## src/rtl/npu_ofifo_collector_pkg.sv

```systemverilog
// ----------------------------------------------------------------------------
// npu_ofifo_collector_pkg
// Shared types and helpers for the NPU output-FIFO collector:
//   coll_state_e : collector FSM state (ARB = pick a slice, SEND = stream entry)
//   sat_signed   : clamp a sign-extended value into a signed range of w bits
// ----------------------------------------------------------------------------
package npu_ofifo_collector_pkg;

  typedef enum logic {
    ARB  = 1'b0,
    SEND = 1'b1
  } coll_state_e;

  // v is sign-extended to 64 bits by the caller; the result is the nearest
  // value representable in w-bit two's complement, still sign-extended.
  function automatic logic signed [63:0] sat_signed(input logic signed [63:0] v,
                                                    input int unsigned       w);
    logic signed [63:0] hi;
    logic signed [63:0] lo;
    hi = (64'sd1 <<< (w - 1)) - 64'sd1;
    lo = -(64'sd1 <<< (w - 1));
    if (v > hi) return hi;
    if (v < lo) return lo;
    return v;
  endfunction

endpackage

```

## src/rtl/npu_ofifo_collector_if.sv

```systemverilog
// ----------------------------------------------------------------------------
// npu_ofifo_collector_if
// Bundles the slice output-FIFO read side and the serialized result stream.
//   i_ofifo_data  : show-ahead head entry of each slice FIFO
//   i_ofifo_ready : per-slice head-valid (FIFO non-empty), bit s = slice s
//   o_ofifo_ren   : per-slice pop strobe, one-hot or zero
//   o_res_data    : result element (OUTW bits, signed)
//   o_res_slice   : source slice id
//   o_res_last    : last element of the entry
//   o_res_valid   : result valid
//   i_res_ready   : downstream accepts
// Modports: master = collector side, slave = FIFO array / downstream side.
// ----------------------------------------------------------------------------
interface npu_ofifo_collector_if #(
  parameter int unsigned NUM_SLICES  = 4,
  parameter int unsigned BATCH       = 3,
  parameter int unsigned ACCUM_DATAW = 16,
  parameter int unsigned OUTW        = 16,
  parameter int unsigned SLICEW      = (NUM_SLICES > 1) ? $clog2(NUM_SLICES) : 1
);

  logic signed [ACCUM_DATAW-1:0] i_ofifo_data [0:NUM_SLICES-1][0:BATCH-1];
  logic        [NUM_SLICES-1:0]  i_ofifo_ready;
  logic        [NUM_SLICES-1:0]  o_ofifo_ren;
  logic signed [OUTW-1:0]        o_res_data;
  logic        [SLICEW-1:0]      o_res_slice;
  logic                          o_res_last;
  logic                          o_res_valid;
  logic                          i_res_ready;

  modport master (
    input  i_ofifo_data, i_ofifo_ready, i_res_ready,
    output o_ofifo_ren, o_res_data, o_res_slice, o_res_last, o_res_valid
  );

  modport slave (
    output i_ofifo_data, i_ofifo_ready, i_res_ready,
    input  o_ofifo_ren, o_res_data, o_res_slice, o_res_last, o_res_valid
  );

endinterface

```

## src/rtl/npu_ofifo_collector_rr_arbiter.sv

```systemverilog
// ----------------------------------------------------------------------------
// npu_rr_arbiter
// Combinational round-robin arbiter. Searches req_i starting at ptr_i and
// wrapping; the first requester found wins.
//   req_i       : request vector, bit k = requester k
//   ptr_i       : highest-priority requester index
//   gnt_o       : one-hot grant (zero when no request)
//   gnt_idx_o   : index of the granted requester
//   gnt_valid_o : any request granted
// ----------------------------------------------------------------------------
module npu_rr_arbiter #(
  parameter int unsigned N  = 4,
  parameter int unsigned IW = (N > 1) ? $clog2(N) : 1
) (
  input  logic [N-1:0]  req_i,
  input  logic [IW-1:0] ptr_i,
  output logic [N-1:0]  gnt_o,
  output logic [IW-1:0] gnt_idx_o,
  output logic          gnt_valid_o
);

  logic [IW-1:0] cand;
  logic          found;

  always_comb begin
    gnt_o       = '0;
    gnt_idx_o   = '0;
    gnt_valid_o = 1'b0;
    cand        = '0;
    found       = 1'b0;
    for (int unsigned k = 0; k < N; k++) begin
      cand = IW'((32'(ptr_i) + k) % N);
      if (!found && req_i[cand]) begin
        found       = 1'b1;
        gnt_valid_o = 1'b1;
        gnt_idx_o   = cand;
        gnt_o[cand] = 1'b1;
      end
    end
  end

endmodule

```

## src/rtl/npu_ofifo_collector.sv

```systemverilog
// ----------------------------------------------------------------------------
// npu_ofifo_collector
// Drains the per-slice output FIFOs of the NPU slice array and serializes
// each BATCH-wide entry into one element per handshake, tagged with the
// source slice and a last flag. Slices are picked round-robin.
//   clk : clock, rising edge
//   rst : synchronous active-high reset
//   bus : npu_ofifo_collector_if.master (FIFO read side + result stream)
// Build option: define NPU_COLLECTOR_SAT_EN to saturate each element from
// ACCUM_DATAW to RES_DATAW at capture (result width RES_DATAW instead of
// ACCUM_DATAW).
// ----------------------------------------------------------------------------
module npu_ofifo_collector
  import npu_ofifo_collector_pkg::*;
#(
  parameter int unsigned NUM_SLICES  = 4,
  parameter int unsigned BATCH       = 3,
  parameter int unsigned ACCUM_DATAW = 16,
  parameter int unsigned RES_DATAW   = 8
) (
  input logic                    clk,
  input logic                    rst,
  npu_ofifo_collector_if.master  bus
);

  localparam int unsigned SLICEW = (NUM_SLICES > 1) ? $clog2(NUM_SLICES) : 1;
  localparam int unsigned IDXW   = (BATCH > 1) ? $clog2(BATCH) : 1;
`ifdef NPU_COLLECTOR_SAT_EN
  localparam int unsigned OUTW   = RES_DATAW;
`else
  localparam int unsigned OUTW   = ACCUM_DATAW;
`endif

  function automatic logic signed [OUTW-1:0] conv_elem(input logic signed [ACCUM_DATAW-1:0] v);
`ifdef NPU_COLLECTOR_SAT_EN
    return OUTW'(sat_signed(64'(v), RES_DATAW));
`else
    return v;
`endif
  endfunction

  coll_state_e            state_q;
  logic [SLICEW-1:0]      ptr_q;
  logic [SLICEW-1:0]      tag_q;
  logic [IDXW-1:0]        idx_q;
  logic signed [OUTW-1:0] buf_q [0:BATCH-1];
  logic signed [OUTW-1:0] data_q;
  logic                   valid_q;

  logic [NUM_SLICES-1:0]  gnt;
  logic [SLICEW-1:0]      gnt_idx;
  logic                   gnt_valid;
  logic                   is_last;

  npu_rr_arbiter #(
    .N  (NUM_SLICES),
    .IW (SLICEW)
  ) u_arb (
    .req_i       (bus.i_ofifo_ready),
    .ptr_i       (ptr_q),
    .gnt_o       (gnt),
    .gnt_idx_o   (gnt_idx),
    .gnt_valid_o (gnt_valid)
  );

  assign is_last = (state_q == SEND) && (idx_q == IDXW'(BATCH - 1));

  // Pop in the same cycle the grant is made; the entry is captured at the edge.
  assign bus.o_ofifo_ren = (state_q == ARB && !rst) ? gnt : '0;
  assign bus.o_res_data  = data_q;
  assign bus.o_res_slice = tag_q;
  assign bus.o_res_last  = is_last;
  assign bus.o_res_valid = valid_q;

  always_ff @(posedge clk) begin
    if (rst) begin
      state_q <= ARB;
      ptr_q   <= '0;
      tag_q   <= '0;
      idx_q   <= '0;
      data_q  <= '0;
      valid_q <= 1'b0;
    end else begin
      unique case (state_q)
        ARB: begin
          if (gnt_valid) begin
            for (int unsigned i = 0; i < BATCH; i++) begin
              buf_q[i] <= conv_elem(bus.i_ofifo_data[gnt_idx][i]);
            end
            // Element 0 goes straight to the output register so valid data
            // appears one cycle after the pop.
            data_q  <= conv_elem(bus.i_ofifo_data[gnt_idx][0]);
            tag_q   <= gnt_idx;
            idx_q   <= '0;
            ptr_q   <= (gnt_idx == SLICEW'(NUM_SLICES - 1)) ? '0 : gnt_idx + 1'b1;
            valid_q <= 1'b1;
            state_q <= SEND;
          end
        end
        SEND: begin
          if (bus.i_res_ready) begin
            if (is_last) begin
              valid_q <= 1'b0;
              state_q <= ARB;
            end else begin
              idx_q  <= idx_q + 1'b1;
              data_q <= buf_q[idx_q + 1'b1];
            end
          end
        end
        default: state_q <= ARB;
      endcase
    end
  end

endmodule

```

## src/flat_wrapper.sv

```systemverilog
// flat-port wrapper written by rule: the top's interface ports become plain ports
module npu_ofifo_collector_flat import npu_ofifo_collector_pkg::*;
#(
  parameter int unsigned NUM_SLICES  = 4,
  parameter int unsigned BATCH       = 3,
  parameter int unsigned ACCUM_DATAW = 16,
  parameter int unsigned RES_DATAW   = 8
)
  (clk, rst, bus_i_ofifo_data, bus_i_ofifo_ready, bus_i_res_ready, bus_o_ofifo_ren, bus_o_res_data, bus_o_res_slice, bus_o_res_last, bus_o_res_valid);
  npu_ofifo_collector_if #(.NUM_SLICES(NUM_SLICES), .BATCH(BATCH), .ACCUM_DATAW(ACCUM_DATAW), .OUTW((16))) bus_i ();
  input logic clk;
  input logic rst;
  input wire logic [$bits(bus_i.i_ofifo_data)-1:0] bus_i_ofifo_data;
  input wire logic [$bits(bus_i.i_ofifo_ready)-1:0] bus_i_ofifo_ready;
  input wire logic [$bits(bus_i.i_res_ready)-1:0] bus_i_res_ready;
  output wire logic [$bits(bus_i.o_ofifo_ren)-1:0] bus_o_ofifo_ren;
  output wire logic [$bits(bus_i.o_res_data)-1:0] bus_o_res_data;
  output wire logic [$bits(bus_i.o_res_slice)-1:0] bus_o_res_slice;
  output wire logic [$bits(bus_i.o_res_last)-1:0] bus_o_res_last;
  output wire logic [$bits(bus_i.o_res_valid)-1:0] bus_o_res_valid;
  assign bus_i.i_ofifo_data = {>>{bus_i_ofifo_data}};
  assign bus_i.i_ofifo_ready = bus_i_ofifo_ready;
  assign bus_i.i_res_ready = bus_i_res_ready;
  assign bus_o_ofifo_ren = bus_i.o_ofifo_ren;
  assign bus_o_res_data = bus_i.o_res_data;
  assign bus_o_res_slice = bus_i.o_res_slice;
  assign bus_o_res_last = bus_i.o_res_last;
  assign bus_o_res_valid = bus_i.o_res_valid;
  npu_ofifo_collector #(.NUM_SLICES(NUM_SLICES), .BATCH(BATCH), .ACCUM_DATAW(ACCUM_DATAW), .RES_DATAW(RES_DATAW)) u_core (.clk(clk), .rst(rst), .bus(bus_i));
endmodule
```

## config.mk

```make
export PLATFORM = asap7
export DESIGN_NAME = npu_ofifo_collector_flat
export DESIGN_NICKNAME = d
export VERILOG_FILES = /design/src/rtl/npu_ofifo_collector_pkg.sv /design/src/rtl/npu_ofifo_collector_if.sv /design/src/rtl/npu_ofifo_collector_rr_arbiter.sv /design/src/rtl/npu_ofifo_collector.sv /design/src/flat_wrapper.sv
export SDC_FILE = /design/constraint.sdc
export NUM_CORES = 1
export LEC_CHECK = 0
export ABC_AREA = 1
export BUFFER_PORTS_ARGS = -buffer_cell BUFx4_ASAP7_75t_R
export CAP_MARGIN = 5
export CELL_PAD_IN_SITES_DETAIL_PLACEMENT = 1
export CELL_PAD_IN_SITES_GLOBAL_PLACEMENT = 1
export CORE_ASPECT_RATIO = 0.6
export CORE_UTILIZATION = 40
export CORNER = BC
export CTS_CLUSTER_SIZE = 28
export DETAILED_ROUTE_END_ITERATION = 10
export PLACE_DENSITY_LB_ADDON = 0.1
export RECOVER_POWER = 100
export SETUP_SLACK_MARGIN = 30.0
export SLEW_MARGIN = 20
export SYNTH_ARGS = -nofsm -noshare
export SYNTH_HDL_FRONTEND = slang
export SYNTH_SLANG_ARGS = --single-unit
```

## constraint.sdc

```tcl
# times in ps, capacitances in fF
create_clock -name clk -period 580 [get_ports clk]
set_clock_uncertainty 10 [all_clocks]
set_input_delay 174 -clock clk [delete_from_list [all_inputs] [get_ports clk]]
set_output_delay 174 -clock clk [all_outputs]
set_load 0.5 [all_outputs]
```

* Word level (Yosys, flattened, before mapping)
Memories as Yosys holds them, arrays and structs flattened.
Cells that the tools add are included.
** Word-level totals
- Register bits :: 24
- Bits in writable memories :: 48
- Input bits :: 199
- Output and inout bits :: 24
- Word-level logic and storage cells :: 100
- Memories :: 1
** Cells by class
- $add $sub $neg :: 5
- Magnitude comparators :: 9
- Eq/ne operators :: 6
- Muxes and demuxes :: 52
- Bitwise gates (word level) :: 5
- Reduce and logical (&&, ||, !) cells :: 16
** Memories
- u_core.buf_q :: depth 3, width 16, read ports 1, clocked after Yosys merged registers in 0, wr ports 3, line npu_ofifo_collector.sv:46 : logic signed [OUTW-1:0] buf_q [0:BATCH-1];
** Operators with widths (number)
- 48-bit binary-select mux with 2-bit select :: 1
- 48-bit two-way mux :: 2
- 16-bit two-way mux :: 3
- 16-bit case mux with 2 select lines :: 1
- 1-bit two-way mux :: 21
- 4-bit two-way mux :: 5
- 2-bit two-way mux :: 8
- 2-bit by 3-bit < comparator with 1-bit output, second input constant :: 4
- 4-bit OR :: 3
- 1-bit logical AND :: 9
- 1-bit binary-select mux with 2-bit select :: 4
- 1-bit demux with 2-bit select :: 4
- 2-bit by 1-bit >= comparator with 1-bit output, second input constant :: 4
- 2-bit by 1-bit adder with 2-bit output, second input constant :: 3
- 2-bit inequality test, second input constant :: 3
- 3-bit AND reduction :: 2
- 2-bit adder, second input constant :: 2
- 2-bit == test, second input constant :: 2
- 1-bit logical NOT :: 4
- 1-bit case mux with 2 select lines :: 2
- 2-bit case mux with 2 select lines :: 1
- 3-bit >= comparator, second input constant :: 1
- 2-bit inverter with 3-bit output :: 1
- 2-bit by 1-bit inequality test with 1-bit output, second input constant :: 1
- other kinds (2) :: 2

* Longest topological paths before layout
Gate-level depths: netlist of run 1.
- Depth in word-level cells :: 18
- Mapped depth :: 15
- Mapped depth without buffers :: 13

* Cells and area by module
From an unflattened synthesis of run 1, not the netlist that was laid out.
** Second synthesis, totals
- Cells, all modules :: 720
- Area, all modules :: 85.453 µm²
** Modules (own cells, without submodules)
- npu_ofifo_collector :: instances 1, cells each 643, area each 76.822 µm², sequential area each 20.995 µm²
- npu_rr_arbiter :: instances 1, cells each 77, area each 8.631 µm², sequential area each 0.000 µm²

* Least setup slack after synthesis of run 1
OpenSTA, ideal clock, no wires.
- Path type :: input port to output port
- Start point :: in bus_i_ofifo_ready[1]
- End point :: out bus_o_ofifo_ren[1]
- Arrival time :: 320.8 ps
- Data required time :: 396.0 ps
- Slack :: 75.2 ps
- Stages :: 10
- Buffers on the path :: 0
- Cell sequence :: NAND2x1 -> AOI21x1 -> NOR2x1 -> NAND2x1 -> NOR2x1 -> NAND2x1 -> NAND2x2 -> INVx3 -> NAND2x1 -> NOR2x1
** On the way
- Word-level cells in the longest chain between the ends :: 13
- Elaborated cells between the ends (all ways) :: 25
- Classes of those cells :: mux (16); bitwise (3); reduce/logical (6)
** Ends and longest elaborated chain
- start, declared :: line flat_wrapper.sv:14 : input wire logic [$bits(bus_i.i_ofifo_ready)-1:0] bus_i_ofifo_ready;
- 1-bit binary-select mux with 2-bit select :: line npu_ofifo_collector_rr_arbiter.sv:33 : if (!found && req_i[cand]) begin
- 1-bit two-way mux (not written as such) :: line npu_ofifo_collector_rr_arbiter.sv:33
- 1-bit two-way mux :: line npu_ofifo_collector_rr_arbiter.sv:33
- 1-bit logical NOT :: line npu_ofifo_collector_rr_arbiter.sv:33
- 1-bit logical AND :: line npu_ofifo_collector_rr_arbiter.sv:33
- 1-bit two-way mux :: line npu_ofifo_collector_rr_arbiter.sv:33
- 1-bit logical NOT :: line npu_ofifo_collector_rr_arbiter.sv:33
- 1-bit logical AND :: line npu_ofifo_collector_rr_arbiter.sv:33
- 1-bit two-way mux :: line npu_ofifo_collector_rr_arbiter.sv:33
- 1-bit logical NOT :: line npu_ofifo_collector_rr_arbiter.sv:33
- 1-bit logical AND :: line npu_ofifo_collector_rr_arbiter.sv:33
- 4-bit two-way mux (*) :: line npu_ofifo_collector_rr_arbiter.sv:33
- 4-bit two-way mux (*) :: line npu_ofifo_collector.sv:69 : assign bus.o_ofifo_ren = (state_q == ARB && !rst) ? gnt : '0;
- end, declared :: line flat_wrapper.sv:16 : output wire logic [$bits(bus_i.o_ofifo_ren)-1:0] bus_o_ofifo_ren;
Mark *: on every way between the ends. The rest lies on a longest branch, timed or not. The select of a mux whose other input is x is not followed.

* Final worst setup path of run 1
- Start point :: in bus_i_ofifo_ready[2]
- End point :: out bus_o_ofifo_ren[2]
Same word-level chain as after synthesis.

==> results of run 1 <==
[cell type report]
class                           count  area, um^2  share of cell area (%)
Clock buffer                       13       2.304                   2.008
Clock inverter                      3      0.2770                  0.2415
Inverter                           71       3.193                   2.783
Multi-Input combinational cell    559       61.24                   53.38
Sequential cell                    72       21.00                   18.30
Tap cell                           84       2.449                   2.135
Timing Repair Buffer              241       24.26                   21.15
[logic make-up after synthesis]
kind of cell | count (synthesis)
AO/OA/AOI/OAI | 322
XOR/XNOR | 2
buffers and inverters | 130
flip-flops | 72
AND/OR/NAND/NOR | 235
[metrics by stage]
step / instance area, um^2 / hold slack, ps
after floorplan: 90.37 / 25.23
after global placement: 112.1 / 26.24
after detailed placement: 112.1 / 26.33
after CTS: 114.7 / 26.58
after global routing: 114.7 / 26.98
final: 114.7 / 26.44
[state kept, by name (all words and copies together) (netlist names)]
name,count
u_core.buf_q,48
u_core.bus.o_res_data,16
u_core.bus.o_res_slice,2
u_core.bus.o_res_valid,1
u_core.idx_q,2
u_core.ptr_q,2
u_core.state_q,1
[synthesized netlist by cell type, drive strengths merged]
cell type | n | share of area, %
NAND3 | 32 | 5.7
OAI21 | 86 | 11
OA21 | 4 | 0.45
AOI21 | 166 | 21
AND2 | 17 | 1.6
AO21 | 26 | 2.5
XNOR2 | 1 | 0.18
INV | 71 | 3.5
OR2 | 12 | 1.2
OAI22 | 10 | 1.6
AO32 | 4 | 0.52
DFFHQN | 72 | 23
AO22 | 12 | 1.7
AND3 | 23 | 2.2
OA211 | 1 | 0.13
NAND2 | 79 | 8.0
AOI211 | 1 | 0.19
AOI22 | 12 | 1.9
NOR2 | 72 | 7.2
BUF | 59 | 5.3
XOR2 | 1 | 0.18
[critical path: stages]
cell     delay (ps)
BUFx4            17
NOR2x1           12
NOR2x1           25
NAND2x2          11
NAND2x1          25
NOR2x2           20
NAND2x1          16
NAND2x2          14
NAND2x1          19
NOR2x1           10
BUFx4            19
[layer usage]
| layer | vias to the layer above | share of wire [%] |
|---|---|---|
| M6 | 0 | 0 |
| M7 | - | 0 |
| M1 | 2963 | - |
| M4 | 151 | 8.0 |
| M5 | 0 | 5.8 |
| M3 | 379 | 44 |
| M2 | 4012 | 42 |
[path summary, 6_finish.rpt]
| kind | from | endpoint | cells past startpoint |
|---|---|---|---|
| setup / recovery | bus_i_ofifo_ready[2] | bus_o_ofifo_ren[2] | 11 |
| hold / removal | u_core.buf_q[0][1]$_DFFE_PP_ | u_core.buf_q[0][1]$_DFFE_PP_ | 1 |
| setup reg to reg | u_core.ptr_q[0]$_SDFFE_PP0P_ | u_core.buf_q[0][3]$_DFFE_PP_ | 11 |
| hold reg to reg | u_core.buf_q[0][1]$_DFFE_PP_ | u_core.buf_q[0][1]$_DFFE_PP_ | 1 |
[what timing repair did]
action,in CTS,in global routing
setup buffers,0,3
setup endpoints to repair,0,3
hold buffers,0,0
resized for setup,0,2
[power by group through the flow]
stage               sequential [mW]  combinational, mW  clock (mW)
floorplan                     0.407               1.32           0
global placement              0.431               1.51           0
detailed placement            0.432               1.53           0
CTS                           0.424               1.53       0.189
global route                  0.429               1.63       0.194
finish                        0.423               1.55       0.187
==> impl_metrics.toml, run 1 <==
[outcome]
status = "finished clean"

[clocking]
insertion_delay_ps = 49
cts.sinks = 72
clk_pin_slew_ps = 18
cts_tree = "done"
numCtsBuffers = 9
max-clock-path-buffers = 2
htreeDepth = 3
clock-root-buffer = "BUFx4"

[synth]
synth-adder-area-share_pct = 0
ys_seq_area_share_pct = 23.23
ys_types = 30
yosys.area_share.simple_pct = 25.91
syn_avg_cell_area_um2 = 0.1187
syn_nets = 960
synth_comb_area_leader = "compound AO/OA/AOI/OAI gates"
synthesis.area_um2 = 90.37
synth_compound_area_share_pct = 41.63
synthXorXnorAreaFrac_pct = 0.3550
netlist_instances = 761
synth_seq_cells = 72
yosys_warnings = 2

[cells_and_area]
layout-drive-gt1-share_pct = 31.70
final_cell_mix = "231 x BUFx4, 166 x AOI21x1, 86 x OAI21x1, 75 x NAND2x1, 72 x DFFHQNx1"
final_common_cell = "BUFx4"
fin_util_pct = 52.33
antenna_cells = 0
finish.net_count = 1153
fillerInstances = 1563
areaGrowthSynthToFinish_pct = 26.94
stdcell_count = 1043

[routing]
drtIter0Drc = 181
vias = 7505
vias_per_cell = 7.196
post_drt_wl_per_cell_um = 2.384
drt-pass1-iter-count = 4
drt-m2-wl_um = 1035
drcViolationCount = 0
routed_wl_um = 2486
wl_m3_um = 1105
wl_m4_um = 200
final_antenna_net_count = 0

[placement]
portBuffers = 222
placedCellCount = 1024
dp_slack_ps = 33.53
hpwl_um = 2040
place_congestion = 0.5777

[worst_setup_path]
crit_path_end_kind = "output port"
r2r_slack_ps = 141
critPathRequiredTime_ps = 396
cp.arrival_ps = 367
critPathLaunchType = "input port"
critPathKind = "in2out"
cp_max_fo = 5

[global_routing]
grt_util_all_layers_pct = 10.48
globalRouteOverflowTotal = 0
use_m2_pct = 24.53
grt_max_degree = 55
gr-max-usage-layer = "M2"
m4_usage_pct = 3.775
grt_pass1_wl_um = 3909
use_m3_pct = 19.58
grt_pass1_vias = 7776

[floorplan]
io_pins = 223
die_y_um = 13.64
start_util_pct = 41.22
rows = 42
die_area_um2 = 292.0
fp.dieW_um = 21.40
design.core.area_um2 = 219.2

[sta]
fin_crit_sh_pct = 94.93
tightestPinTransition_ps = 263.1
max_freq_ghz = 1.816
fin_crit_ps = 550.6
setup_violations = 0
hold_violations = 0
finalSetupTns_ps = 0
slew_headroom_pct = 17.78
rsz0062_at_grt = "no"
drv_slew = 0
fin_ws_ps = 29.39

[power]
p_switching_mw = 1.105
swShare_pct = 51.05
seqPwrFrac_pct = 19.6
power.share.clock_pct = 8.6
combPwrFrac_pct = 71.8
internal_power_mw = 1.059
power_density_mw_per_mm2 = 18870
leakage_nw = 68.01
design_power_total_mw = 2.164
irDropWorstVdd_mv = 6.966

[job]
maxCapViolCount = 0

[hold_path]
hold_class = "reg2reg"
Power figures use the tool's default switching activity.
==> run 2, diff against run 1 <==
--- a/config.mk
+++ b/config.mk
@@ -21,4 +21,7 @@
 export SLEW_MARGIN = 20
 export SYNTH_ARGS = -nofsm -noshare
 export SYNTH_HDL_FRONTEND = slang
+export SYNTH_HIERARCHICAL = 1
+export SYNTH_MINIMUM_KEEP_SIZE = 0
 export SYNTH_SLANG_ARGS = --single-unit
+export TNS_END_PERCENT = 1
==> impl_metrics.toml, run 2 <==
[routing]
post_drt_wl_per_cell_um = 2.326
routed_wl_um = 2307
final_antenna_net_count = 0
drtIter0Drc = 89
vias_per_cell = 7.165
drt-pass1-iter-count = 2
vias = 7108
drcViolationCount = 0

[floorplan]
die_area_um2 = 278.0
design.core.area_um2 = 208.0
io_pins = 223
rows = 41
start_util_pct = 41.08
die_y_um = 13.32
fp.dieW_um = 20.87

[placement]
hpwl_um = 1873
portBuffers = 222
place_congestion = 0.5774

[worst_setup_path]
critPathBufInv = 3
max_stage_delay_ps = 31
path_cells = "BUFx4 -> NAND2x1 -> OAI21x1 -> NAND2x2 -> NAND2x1 -> INVx1 -> NAND3x1 -> NAND3x1 -> AND3x1 -> BUFx4"
crit_start = "bus_i_ofifo_ready[1]"
critPathRequiredTime_ps = 396
path_depth = 10
cp_max_fo = 5
r2r-start = "u_core/ptr_q[0]$_SDFFE_PP0P_"
crit_path_end_kind = "output port"
cp.arrival_ps = 356
r2r_cells = 12
cp-endpoint = "bus_o_ofifo_ren[3]"
slowest_stage = "INVx1"
critPathLaunchType = "input port"
rr_endpoint = "u_core/bus.o_res_data[9]$_SDFFE_PP0P_"
r2r_slack_ps = 123
critPathKind = "in2out"
crit_family = "simple AND/OR/NAND/NOR gates"

[clocking]
cts_tree = "done"
max-clock-path-buffers = 2
cts_setup_buffers = 0
cts_hold_buf = 0
numCtsBuffers = 9
insertion_delay_ps = 47
clock-root-buffer = "BUFx4"
cts.repair.resized = 0
htreeDepth = 3
clk_pin_slew_ps = 17
cts.sinks = 72

[global_routing]
grt_max_degree = 77
globalRouteOverflowTotal = 0
grt_pass1_vias = 7337
grt_pass1_wl_um = 3654
grt_util_all_layers_pct = 10.19

[synth]
ys_seq_area_share_pct = 24.57
synth_area_leaders = "DFFHQNx1 25%, OA21x2 18%, OAI21x1 17%"
synth_largest_area_cell = "DFFHQNx1"
syn_nets = 919
yosysMostFrequentCell = "OA21x2"
async_reset_ff_share_pct = 0
syn_avg_cell_area_um2 = 0.1187
yosys_warnings = 35
synthesis.area_um2 = 85.45
synth_commonest_cells = "153 x OA21x2, 123 x OAI21x1, 94 x NOR2x1"
synth_top_area_share_pct = 24.57
netlist_instances = 720
synth_seq_cells = 72
synth-main-ff-cell = "DFFHQNx1"
ys_types = 29

[sta]
fin_crit_ps = 539.5
fin_crit_sh_pct = 93.02
finalSetupTns_ps = 0
hold_violations = 0
drv_slew = 0
slew_headroom_pct = 20.63
rsz0062_at_grt = "no"
tightestPinTransition_ps = 254.0
setup_violations = 0
max_freq_ghz = 1.853

[hold_path]
hold_start = "u_core/buf_q[0][15]$_DFFE_PP_"
hold_class = "reg2reg"

[cells_and_area]
areaGrowthSynthToFinish_pct = 27.06
layout-drive-gt1-share_pct = 47.36
fin_util_pct = 52.19
regMostFlops = "u_core/buf_q"
finish.net_count = 1104
antenna_cells = 0
final_common_cell = "BUFx4"
final_cell_mix = "231 x BUFx4, 153 x OA21x2, 123 x OAI21x1, 93 x NOR2x1, 72 x DFFHQNx1"
largest_reg_flops = 48

[outcome]
status = "finished clean"

[job]
maxCapViolCount = 0
run 2: cell types whose count changed after synthesis, sizes merged, moves of 25 or more:
cell / delta
NAND2: -41
NOR2: +25
AOI21: -116
OA21: +149
OAI21: +37
run 2: worst min-delay path by stage:
stage | end | slack, ps | cells after the start
2_1_floorplan | u_core/buf_q[0][15]$_DFFE_PP_ | 23 | 1
3_3_place_gp | u_core/buf_q[0][15]$_DFFE_PP_ | 24 | 1
3_5_place_dp | u_core/buf_q[0][15]$_DFFE_PP_ | 25 | 1
4_1_cts | u_core/buf_q[2][1]$_DFFE_PP_ | 26 | 1
5_1_grt | u_core/buf_q[2][1]$_DFFE_PP_ | 26 | 1
6_report | u_core/buf_q[0][15]$_DFFE_PP_ | 25 | 1
run 2: kinds of logic after synthesis:
kind of cell | after synthesis | share of synthesized area [%]
DFF | 72 | 24.57
xor gates and xnor gates | 3 | 0.5630
AOI/OAI and AO/OA | 367 | 47.04
and+or+nand+nor | 164 | 18.75
buffers and inverters | 114 | 9.077
run 2: stage by stage:
stage / hold slack [ps] / cells / area, um^2 / setup WS (ps)
floorplan: 23.38 / 720 / 85.45 / 110.8
global placement: 24.46 / 976 / 106.6 / 63.30
detailed placement: 25.38 / 976 / 106.6 / 59.35
CTS: 25.69 / 992 / 109.0 / 58.83
global route: 26.36 / 992 / 108.6 / 34.80
finish: 25.39 / 992 / 108.6 / 40.47
run 2: layout make-up:
cell class	count	area [um^2]
Fill cell	1477	99.45
Tap cell	82	2.391
Clock buffer	14	2.172
Sequential cell	72	21.00
Clock inverter	2	0.1458
Multi-Input combinational cell	534	56.59
Timing Repair Buffer	233	23.69
Inverter	55	2.595
run 2: worst register-to-register path: cells and delay by family (launching register included):
kind | cells | stage delay (ps)
compound gates | 3 | 76
buf+inv | 2 | 94
flops | 1 | 36
simple gates | 7 | 231
run 2: per-layer routing:
layer	GRT usage (%)	share of wire (%)	routed length (um)	up-vias
M5	3.453	5.2	121	2
M7	0	0	0	-
M6	0	0	0	0
M4	4.037	9.5	220	129
M2	24.01	42	970	3776
M1	-	-	-	2819
M3	18.57	43	995	382
Power of run 2 is not shown: default switching activity piles up to over one toggle a cycle in this logic, so the estimate is an artifact.
